## src/rtl/id_ex_pipe_stage.sv

```systemverilog
// Elastic ID/EX pipeline register with a main/skid register pair, a
// synchronous flush that leaves a bubble, and a saturating bubble counter.
module id_ex_pipe_stage #(
  parameter int DATA_W  = 32,
  parameter int CTRL_W  = 11,
  parameter int RADDR_W = 5,
  parameter int CNT_W   = 16
) (
  input  logic               clk,
  input  logic               rst,
  input  logic               flush,
  input  logic               stat_clr,
  input  logic               in_valid,
  output logic               in_ready,
  input  logic [CTRL_W-1:0]  ctrl_in,
  input  logic [DATA_W-1:0]  pc_in,
  input  logic [DATA_W-1:0]  op_a_in,
  input  logic [DATA_W-1:0]  op_b_in,
  input  logic [DATA_W-1:0]  imm_in,
  input  logic [RADDR_W-1:0] rt_in,
  input  logic [RADDR_W-1:0] rd_in,
  output logic               out_valid,
  input  logic               out_ready,
  output logic [CTRL_W-1:0]  ctrl_out,
  output logic [DATA_W-1:0]  pc_out,
  output logic [DATA_W-1:0]  op_a_out,
  output logic [DATA_W-1:0]  op_b_out,
  output logic [DATA_W-1:0]  imm_out,
  output logic [RADDR_W-1:0] rt_out,
  output logic [RADDR_W-1:0] rd_out,
  output logic [CNT_W-1:0]   bubble_cnt
);

  localparam int ENT_W = CTRL_W + 4 * DATA_W + 2 * RADDR_W;

  logic             m_valid_r, s_valid_r, in_ready_r;
  logic [ENT_W-1:0] m_ent_r, s_ent_r;
  logic [CNT_W-1:0] bubble_cnt_r;

  logic             m_valid_s, s_valid_s;
  logic [ENT_W-1:0] m_ent_s, s_ent_s, in_ent_s;
  logic             accept_s, consume_s;

  assign in_ent_s  = {ctrl_in, pc_in, op_a_in, op_b_in, imm_in, rt_in, rd_in};
  assign accept_s  = in_valid & in_ready_r;
  assign consume_s = m_valid_r & out_ready;

  // Next-state selection for the main and skid registers.
  always_comb begin
    m_valid_s = m_valid_r;
    m_ent_s   = m_ent_r;
    s_valid_s = s_valid_r;
    s_ent_s   = s_ent_r;
    if (flush) begin
      m_valid_s = 1'b0;
      s_valid_s = 1'b0;
    end else if (!m_valid_r || consume_s) begin
      if (s_valid_r) begin
        m_valid_s = 1'b1;
        m_ent_s   = s_ent_r;
        s_valid_s = 1'b0;
      end else if (accept_s) begin
        m_valid_s = 1'b1;
        m_ent_s   = in_ent_s;
      end else begin
        m_valid_s = 1'b0;
      end
    end else if (accept_s) begin
      s_valid_s = 1'b1;
      s_ent_s   = in_ent_s;
    end else begin
      s_valid_s = s_valid_r;
    end
    // An empty main register always carries an all-zero control bundle (NOP).
    if (!m_valid_s) begin
      m_ent_s[ENT_W-1 -: CTRL_W] = {CTRL_W{1'b0}};
    end else begin
      m_ent_s[ENT_W-1 -: CTRL_W] = m_ent_s[ENT_W-1 -: CTRL_W];
    end
  end

  // Pipeline storage and the registered ready flag.
  always_ff @(posedge clk or posedge rst) begin
    if (rst) begin
      m_valid_r  <= 1'b0;
      s_valid_r  <= 1'b0;
      m_ent_r    <= {ENT_W{1'b0}};
      s_ent_r    <= {ENT_W{1'b0}};
      in_ready_r <= 1'b0;
    end else begin
      m_valid_r  <= m_valid_s;
      s_valid_r  <= s_valid_s;
      m_ent_r    <= m_ent_s;
      s_ent_r    <= s_ent_s;
      in_ready_r <= !s_valid_s;
    end
  end

  // Saturating count of cycles presenting a bubble.
  always_ff @(posedge clk or posedge rst) begin
    if (rst) begin
      bubble_cnt_r <= {CNT_W{1'b0}};
    end else if (stat_clr) begin
      bubble_cnt_r <= {CNT_W{1'b0}};
    end else if (!m_valid_r && (bubble_cnt_r != {CNT_W{1'b1}})) begin
      bubble_cnt_r <= bubble_cnt_r + {{(CNT_W-1){1'b0}}, 1'b1};
    end else begin
      bubble_cnt_r <= bubble_cnt_r;
    end
  end

  assign in_ready   = in_ready_r;
  assign out_valid  = m_valid_r;
  assign bubble_cnt = bubble_cnt_r;
  assign {ctrl_out, pc_out, op_a_out, op_b_out, imm_out, rt_out, rd_out} = m_ent_r;

endmodule
```

## config.mk

```make
export PLATFORM = asap7
export DESIGN_NAME = id_ex_pipe_stage
export DESIGN_NICKNAME = d
export VERILOG_FILES = /design/src/rtl/id_ex_pipe_stage.sv
export SDC_FILE = /design/constraint.sdc
export NUM_CORES = 1
export LEC_CHECK = 0
export ABC_AREA = 1
export CAP_MARGIN = 20
export CORE_MARGIN = 1.2
export CORE_UTILIZATION = 40
export CORNER = BC
export DETAILED_ROUTE_END_ITERATION = 6
export DONT_BUFFER_PORTS = 1
export GPL_ROUTABILITY_DRIVEN = 0
export PLACE_DENSITY = 0.56
export RECOVER_POWER = 100
export SYNTH_ARGS = -nofsm -noshare
export SYNTH_HDL_FRONTEND = slang
export SYNTH_SLANG_ARGS = --single-unit
```

## constraint.sdc

```tcl
# times in ps, capacitances in fF
create_clock -name clk -period 1313 [get_ports clk]
set_input_delay 328.25 -clock clk [delete_from_list [all_inputs] [get_ports clk]]
set_output_delay 328.25 -clock clk [all_outputs]
set_load 3 [all_outputs]
```

==> metrics.md, run 1 <==
| Metric | Value |
|---|---|
| M2 wire length | 1890 um |
| R2R cell count | 6 |
| Die W | 26.3 um |
| First-pass GRT wire length | 7690 um |
| Clock power frac | 28.2% |
| WL M4 | 682 um |
| Diodes inserted | 0 |
| Syn avg cell area | 0.142 um2 |
| Post-route DRC | 0 |
| Hold buffers post-CTS | 0 |
| Clock Latency Late Sink | 70 ps |
| RSZ-0062 raised after global routing | no |
| Synth top cells by count | 317 x DFFASRHQNx1, 300 x AO21x1, 188 x INVx1, 180 x NOR2x1, 176 x NAND2x1 |
| CTS root buf | BUFx8 |
| Sw power | 315 uW |
| 1st-pass router iterations | 4 |
| Mapped Area | 229 um2 |
| Vias per cell | 7.23 |
| Starting Density | 40.4% |
| Synth-to-Final Area Change | 8.24% |
| CP Launch Type | input port |
| Max-cap violations | 4 |
| Synth async-reset ratio | 100% |
| Port bufs | 0 |
| Top FF cell, synth | DFFASRHQNx1 |
| Worst slew pin tran | 437 ps |
| GRT Util Overall | 8.58% |
| DR iter-0 viols | 317 |
| Post-synthesis sequential area ratio | 52.5% |
| # Post-CTS Setup Buffers | 0 |
| Fin. Hold Viols | 0 |
| Gr ovfl total | 0 |
| Core area | 567 um2 |
| Die Height | 26.3 um |
| Final WL | 5100 um |
| DR vias | 14800 |
| Slew margin rel. | -36.6% |
| Antenna-violating nets left | 0 |
| Layout cell share with drive strength beyond 1 | 10.9% |
| Syn. warnings | 1 |
| HP Class | flop to flop |
| Clk slew on worst S/H paths | 18 ps |
| Vias in the first global route | 12800 |
| Failing checks | capacitance limit, slew limit |
| Worst stage delay on the critical path | 156 ps |
| Synth top area cells | DFFASRHQNx1 52%, AO21x1 11%, NOR2x1 6.9% |
| Switching share of power | 32.1% |
| WHS | 39.5 ps |
| Clk sink count | 317 |
| IR Drop Worst-Case VDD | 0.00118 V |
| Inst Count DP | 2009 |
| Layout Skew | 7.97 ps |
| Avg WL per Cell | 2.50 um |
| Top Metal Used | M5 |
| Top-area cell type share of the netlist area | 52.5% |
| Die ar. | 693 um2 |
| Most common cell in the synthesized netlist | DFFASRHQNx1 |
| Ports | 322 |
| Number of fillers in the final layout | 2827 |
| TNS Setup | 0 ps |
| Comb power frac | 24.2% |
| Final slew viol count | 438 |
| Tcrit/Tclk final | 66.0% |
| Critical Path, Cell by Cell | NOR2x1 -> INVx1 -> AND2x2 -> INVx1 -> BUFx2 -> AO21x1 |
| DR WL M3 | 2230 um |
| Site Rows | 88 |
| Synth area leader | DFFASRHQNx1 |
| Setup Viol. Count Final | 0 |
| CP max-delay cell | INVx1 |
| Clock buffer depth | 3 |
| Pwr/cell area | 3960 mW/mm2 |
| Critical Path Fanout Max | 77 |
| TritonCTS clock tree | done |
| Tmin final | 867 ps |
| Synth Register Bits | 317 |
| Data arrival, critical path | 919 ps |
| Cell count after synthesis | 1617 |
| Num CTS Buffers | 19 |
| Status | finished with violations |
| CTS resizes | 0 |
| Half-perimeter wire length after placement | 3370 um |
| Leak | 108 nW |
| Setup CP Type | input port to flop |
| CP required | 1366 ps |
| Flop pwr share | 47.6% |
| Hold depth | 1 |
| Non-filler cells, final | 2045 |
| Max Fclk | 1150 MHz |
| Most used cell, CP | INVx1 |
| Crit end category | flop |
| Cell-internal power | 667 uW |
| H-tree depth | 1 |
| Netlist cell types | 28 |
| # nets final | 2012 |
| Largest net degree at the start of global routing | 145 |
-- metrics by stage --
step	power (mW)	utilization, %	setup slack, ps	instance area, um2
2_1_floorplan	0.696	-	379	243
3_3_place_gp	0.709	42.3	672	240
3_5_place_dp	0.711	42.5	671	241
4_1_cts	0.987	43.8	739	248
5_1_grt	1.01	43.7	414	248
6_report	0.982	43.7	446	248
-- power groups by stage --
stage               Combinational [mW]  Clock [mW]  Sequential (mW)
floorplan                        0.217           0            0.479
global placement                 0.235           0            0.473
detailed placement               0.237           0            0.474
CTS                              0.238       0.281            0.467
global route                     0.251       0.291            0.472
finish                           0.238       0.277            0.468
-- state kept, by name, indices dropped and copies added, names as in the netlist --
register and flops:
in_ready 1, m_ent_r 149, bubble_cnt 16, s_valid_r 1, out_valid 1, s_ent_r 149
-- cell type report --
type                       count  area, um2  share of cell area [%]
sequential                   317        120                    48.5
multi-input combinational    993       90.8                    36.6
tie                          317       13.9                    5.59
inverter                     192       8.40                    3.39
clock buffer                  25       6.46                    2.61
tap                          176       5.13                    2.07
timing repair buffer          17       2.14                   0.865
clock inverter                 8      0.962                   0.388
-- routing by layer --
metal  up-vias  GRT usage, %
M7           -             0
M2        8312          19.5
M6           0             0
M1        5358             -
M5           0          2.78
M4         212          4.66
M3         896          15.7
-- worst paths after layout --
path | to | startpoint | slack [ps]
hold / removal | m_ent_r[146] | m_ent_r[146] | 40
setup reg to reg | m_ent_r[93] | out_valid | 642
max in group asynchronous | s_ent_r[91] | rst | 645
hold reg to reg | m_ent_r[146] | m_ent_r[146] | 40
min in group asynchronous | m_ent_r[31] | rst | 308
setup / recovery | m_ent_r[93] | out_ready | 446
-- layout by cell type, fill, tap and decap left out --
master and instances:
BUFx8 5, AO21x1 300, NOR2x1 181, AOI21x1 13, OAI21x1 13, OAI22x1 7, INVx4 3, NAND2x1 176
OR2x2 1, BUFx12 1, INVx1 192, NOR2x2 2, AND2x2 5, INVx5 1, AO32x1 4, OR3x1 1
DFFASRHQNx1 317, BUFx6f 2, XOR2x2 2, INVx3 3, NAND3x1 1, BUFx16f 19, TIEHIx1 317, BUFx2 14
BUFx3 1, CKINVDCx12 1, AND3x1 143, OA21x2 142, AO31x2 1, NAND2x2 1
-- cell families after synthesis --
family | Yosys count | share of synthesized area (%)
xor gates and xnor gates | 2 | 0.140
and+or+nand+nor | 511 | 19.7
buffers and inverters | 306 | 7.83
AOI/OAI and AO/OA | 480 | 19.9
DFF | 317 | 52.5
other | 1 | 0.0191
-- critical path: cells and delay by family --
family	cells	cell delay, ps
AND/OR/NAND/NOR	2	67
buffers and inverters	3	400
AO/OA/AOI/OAI	1	32
Note: power is estimated with default switching activity, not from simulation.
==> inputs of run 2 (changes only) <==
- PLACE_DENSITY: 0.56 -> 0.58
- clock period: 1313 -> 755 ps (I/O delays scaled with it)
==> run 2 against run 1 <==
Compared with the run above: via count grew 0.95%; final cell count is essentially flat; the flow still finishes with violations (capacitance limit, slew limit); cell area grew 0.20%; setup slack lost 250 ps; clock-buffer cell count grew 4; sequential power grew 74%; first-iteration DRC count grew 14%; utilization grew 0.087 points; critical path depth is the same; register-to-register slack lost 390 ps; largest power group unchanged; non-clock buffer count grew 2; flip-flop and latch count is the same.
==> metrics.md, run 2 (synthesis results as in run 1) <==
| Metric | Value |
|---|---|
| Data arrival, critical path | 608 ps |
| H-tree depth | 1 |
| Synth-to-Final Area Change | 8.45% |
| Die ar. | 693 um2 |
| Num CTS Buffers | 19 |
| CTS resizes | 0 |
| Clk sink count | 317 |
| Leak | 108 nW |
| Fin. Hold Viols | 0 |
| CP Launch Type | input port |
| 1st-pass router iterations | 4 |
| Diodes inserted | 0 |
| Inst Count DP | 2012 |
| Avg WL per Cell | 2.50 um |
| Critical Path, Cell by Cell | NOR2x1 -> AND2x2 -> INVx1 -> OR2x2 -> BUFx2 -> OA21x2 |
| Setup CP Type | input port to flop |
| Final slew viol count | 145 |
| Crit end category | flop |
| Worst slew pin tran | 485 ps |
| Max Fclk | 1780 MHz |
| Critical Path Fanout Max | 131 |
| TritonCTS clock tree | done |
| CP max-delay cell | OR2x2 |
| # Post-CTS Setup Buffers | 0 |
| Layout cell share with drive strength beyond 1 | 11.0% |
| HP Class | flop to flop |
| Starting Density | 40.4% |
| Non-filler cells, final | 2047 |
| Final WL | 5120 um |
| Hold buffers post-CTS | 0 |
| Hold depth | 1 |
| Clock Latency Late Sink | 71 ps |
| TNS Setup | 0 ps |
| DR WL M3 | 2210 um |
| WL M4 | 706 um |
| CTS root buf | BUFx8 |
| Clk slew on worst S/H paths | 14 ps |
| DR vias | 14900 |
| Worst Hold End | m_ent_r[140] |
| Worst R2R Start | out_valid |
| Port bufs | 0 |
| Die Height | 26.3 um |
| IR Drop Worst-Case VDD | 0.00212 V |
| Antenna-violating nets left | 0 |
| R2R cell count | 6 |
| RSZ-0062 raised after global routing | no |
| Site Rows | 88 |
| Layout Skew | 8.51 ps |
| Die W | 26.3 um |
| CP required | 803 ps |
| First-pass GRT wire length | 7690 um |
| Tmin final | 561 ps |
| Vias per cell | 7.29 |
| Hold_sp | m_ent_r[140] |
| Failing checks | capacitance limit, slew limit |
| Status | finished with violations |
| Reg2Reg Setup Slack | 247 ps |
| M2 wire length | 1850 um |
| Largest net degree at the start of global routing | 145 |
| Most frequent cells in the layout | 317 x DFFASRHQNx1, 317 x TIEHIx1, 300 x AO21x1 |
| Tcrit/Tclk final | 74.2% |
| DR iter-0 viols | 361 |
| Vias in the first global route | 13200 |
| Clock buffer depth | 3 |
| Gr ovfl total | 0 |
| Ports | 322 |
| Pwr/cell area | 6960 mW/mm2 |
| Post-route DRC | 0 |
| Core area | 567 um2 |
| GRT Util Overall | 8.54% |
| Slew margin rel. | -51.5% |
| # nets final | 2014 |
| Max-cap violations | 1 |
| Setup Viol. Count Final | 0 |
| Half-perimeter wire length after placement | 3390 um |
| Worst stage delay on the critical path | 176 ps |
| RR Endpoint | s_ent_r[48] |
run 2: changes by cell type in the layout (fill, tap and decap cells not counted), sizes merged:
cell  before  now
INV      199  195
BUF       42   48
run 2: cell type report:
class	instances	area (um2)
Fill cell	2870	319
Sequential cell	317	120
Multi-Input combinational cell	993	90.6
Tie cell	317	13.9
Inverter	192	8.47
Clock buffer	29	7.39
Tap cell	176	5.13
Timing Repair Buffer	19	2.16
Clock inverter	4	0.554
run 2: worst max-delay path by stage:
| stage | startpoint | slack [ps] | cells past startpoint | end |
|---|---|---|---|---|
| after global routing | out_ready | 171 | 6 | s_ent_r[48] |
| final | out_ready | 194 | 6 | s_ent_r[48] |
| after CTS | out_ready | 374 | 7 | s_ent_r[39] |
| after floorplan | rst | 267 | 1 | bubble_cnt[0] |
| after detailed placement | out_ready | 308 | 7 | s_ent_r[37] |
| after global placement | out_ready | 258 | 6 | m_ent_r[87] |
run 2: stage by stage:
stage / area (um2) / setup slack [ps] / power [mW] / utilization, % / hold WS, ps
after floorplan: 243 / 267 / 1.20 / - / 37.9
after global placement: 240 / 258 / 1.23 / 42.3 / 39.1
after detailed placement: 241 / 308 / 1.24 / 42.6 / 38.8
after CTS: 249 / 374 / 1.74 / 44.0 / 39.8
after global routing: 248 / 171 / 1.78 / 43.8 / 40.9
final: 248 / 194 / 1.73 / 43.8 / 39.7
run 2: per-layer routing:
layer	vias up	share of wire, %	GRT usage (%)
M5	2	6.7	3.08
M4	220	14	4.77
M6	0	0	0
M2	8340	36	19.2
M7	-	0	0
M1	5362	-	-
M3	994	43	15.4
run 2: power breakdown:
group	internal, mW	switching (mW)
Clock	0.276	0.227
Sequential	0.727	0.0853
Combinational	0.186	0.228
run 2: critical path, delay by kind of cell:
kind / cells / cell delay (ps)
simple gates: 3 / 210
buf+inv: 2 / 125
compound gates: 1 / 32
==> inputs of run 3 (changes only) <==
- ABC_AREA: 1 -> 0
- clock period: 755 -> 510 ps (I/O delays scaled with it)
==> run 3 against run 2 <==
Compared with the run above: the flow still finishes with violations (capacitance limit, slew limit); largest cell class unchanged; clock skew is 1.5 ps lower; non-clock buffer count grew 23; clock-buffer cell count fell by 3; routed wire length grew 6.4%; via count is 4.6% higher; critical path depth decreased by 3; flip-flop and latch count did not move; critical path type is now input port to asynchronous set/reset pin; final cell count is 1.9% lower.
==> metrics.md, run 3 <==
| Metric | Value |
|---|---|
| H-tree depth | 1 |
| # nets final | 1975 |
| Inst Count DP | 1976 |
| Clock buffer depth | 3 |
| Leak | 115 nW |
| Vias per cell | 7.77 |
| Starting Density | 40.3% |
| Data arrival, critical path | 517 ps |
| Critical Path Fanout Max | 72 |
| Tcrit/Tclk final | 85.0% |
| Clk sink count | 317 |
| Post-route DRC | 0 |
| HP Class | flop to flop |
| GRT M4 Usage | 4.33% |
| Non-filler cells, final | 2008 |
| Clk slew on worst S/H paths | 14 ps |
| Synth Register Bits | 317 |
| Setup CP Type | input port to asynchronous set/reset pin |
| IR Drop Worst-Case VDD | 0.00293 V |
| Layout Skew | 7.05 ps |
| Die Height | 26.6 um |
| First-pass GRT wire length | 8190 um |
| CTS resizes | 0 |
| Top-area cell type share of the netlist area | 51.4% |
| DR iter-0 viols | 356 |
| Ports | 322 |
| Synth-to-Final Area Change | 8.14% |
| Netlist cell types | 23 |
| Most frequent cells in the layout | 317 x DFFASRHQNx1, 317 x TIEHIx1, 171 x INVx1 |
| Synth top area cells | DFFASRHQNx1 51%, OAI21x1 7.2%, OA21x2 7.1% |
| Diodes inserted | 0 |
| Avg WL per Cell | 2.71 um |
| Failing checks | capacitance limit, slew limit |
| CTS root buf | BUFx8 |
| Status | finished with violations |
| # Post-CTS Setup Buffers | 0 |
| Tmin final | 434 ps |
| Hold buffers post-CTS | 0 |
| Slew margin rel. | -34.2% |
| Syn. warnings | 1 |
| TritonCTS clock tree | done |
| RSZ-0062 raised after global routing | no |
| WHS | 37.8 ps |
| M2 Usage GRT | 20.9% |
| Synth top cells by count | 317 x DFFASRHQNx1, 172 x INVx1, 163 x NAND2x1, 163 x OA21x2, 145 x OAI21x1 |
| Num CTS Buffers | 19 |
| Port bufs | 0 |
| Layout cell share with drive strength beyond 1 | 21.0% |
| 1st-pass router iterations | 4 |
| Site Rows | 89 |
| Fin. Hold Viols | 0 |
| Mapped Area | 234 um2 |
| Gr ovfl total | 0 |
| Clock Latency Late Sink | 68 ps |
| Max-cap violations | 1 |
| DR vias | 15600 |
| Synth async-reset ratio | 100% |
| TNS Setup | 0 ps |
| Synth area leader | DFFASRHQNx1 |
| Die W | 26.6 um |
| Antenna-violating nets left | 0 |
| Post-synthesis sequential area ratio | 51.4% |
| M3 GRT Util | 16.3% |
| Half-perimeter wire length after placement | 3630 um |
| Top FF cell, synth | DFFASRHQNx1 |
| Die ar. | 707 um2 |
| Final slew viol count | 62 |
| Syn avg cell area | 0.148 um2 |
| CP required | 594 ps |
| Vias in the first global route | 13800 |
| Setup Viol. Count Final | 0 |
| GRT Util Overall | 8.98% |
| Final WL | 5440 um |
| CP Launch Type | input port |
| Pwr/cell area | 9810 mW/mm2 |
| Cell count after synthesis | 1576 |
| Number of fillers in the final layout | 2860 |
| Post-route setup slack | 76.4 ps |
| Pre-CTS setup slack | 147 ps |
| Max Fclk | 2310 MHz |
| Final design utilization | 43.6% |
| Core area | 580 um2 |
| Crit end category | asynchronous set/reset pin |
| GRT busiest layer | M2 |
| Largest net degree at the start of global routing | 143 |
| Most common cell in the synthesized netlist | DFFASRHQNx1 |
| Worst slew pin tran | 430 ps |
[run 3: changes by cell type in the layout (fill, tap and decap cells not counted), moves of 20 or more]
cell | before | now
OAI21x1 | 13 | 145
AO21x1 | 300 | 5
INVx1 | 191 | 171
NOR2x1 | 182 | 142
OR5x1 | 0 | 139
AND2x2 | 5 | 138
AND3x1 | 143 | 5
OA21x2 | 142 | 163
BUFx2 | 13 | 34
[run 3: area by class of cell]
cell class / instances / area (um2) / share of cell area [%]
Clock buffer: 26 / 6.43 / 2.54
Clock inverter: 5 / 0.627 / 0.248
Inverter: 172 / 7.55 / 2.99
Multi-Input combinational cell: 951 / 95.5 / 37.8
Sequential cell: 317 / 120 / 47.5
Tap cell: 178 / 5.19 / 2.05
Tie cell: 317 / 13.9 / 5.48
Timing Repair Buffer: 42 / 3.66 / 1.45
[run 3: layer usage]
metal | wire length (um) | vias to the layer above
M4 | 725 | 217
M7 | 0 | -
M1 | - | 5408
M6 | 0 | 0
M5 | 320 | 2
M2 | 2020 | 8986
M3 | 2380 | 989
[run 3: through the flow]
step | instance area [um2] | total power, mW
final | 253 | 2.48
after global routing | 253 | 2.56
after CTS | 254 | 2.50
after detailed placement | 247 | 1.81
after global placement | 247 | 1.80
after floorplan | 248 | 1.76
[run 3: power breakdown]
group	internal, mW	switching [mW]
Sequential	1.08	0.157
Clock	0.354	0.338
Combinational	0.248	0.304
[run 3: kinds of logic after synthesis]
family	Yosys count	share of synthesized area [%]
and+or+nand+nor	614	24.9
AOI/OAI and AO/OA	337	15.9
DFF	317	51.4
buffers and inverters	307	7.84
other	1	0.0187
[run 3: final timing paths]
path / cells past startpoint / slack (ps) / end / from
hold / removal: 1 / 38 / m_ent_r[110] / m_ent_r[110]
hold reg to reg: 1 / 38 / m_ent_r[110] / m_ent_r[110]
max in group clk: 4 / 103 / m_ent_r[79] / s_valid_r
setup / recovery: 3 / 76 / m_ent_r[101] / rst
min in group asynchronous: 1 / 139 / m_ent_r[29] / rst
setup reg to reg: 4 / 103 / m_ent_r[79] / s_valid_r
[run 3: worst max-delay path, cell delays in order]
cell     delay, ps
INVx1          146
BUFx16f         51
BUFx2           77
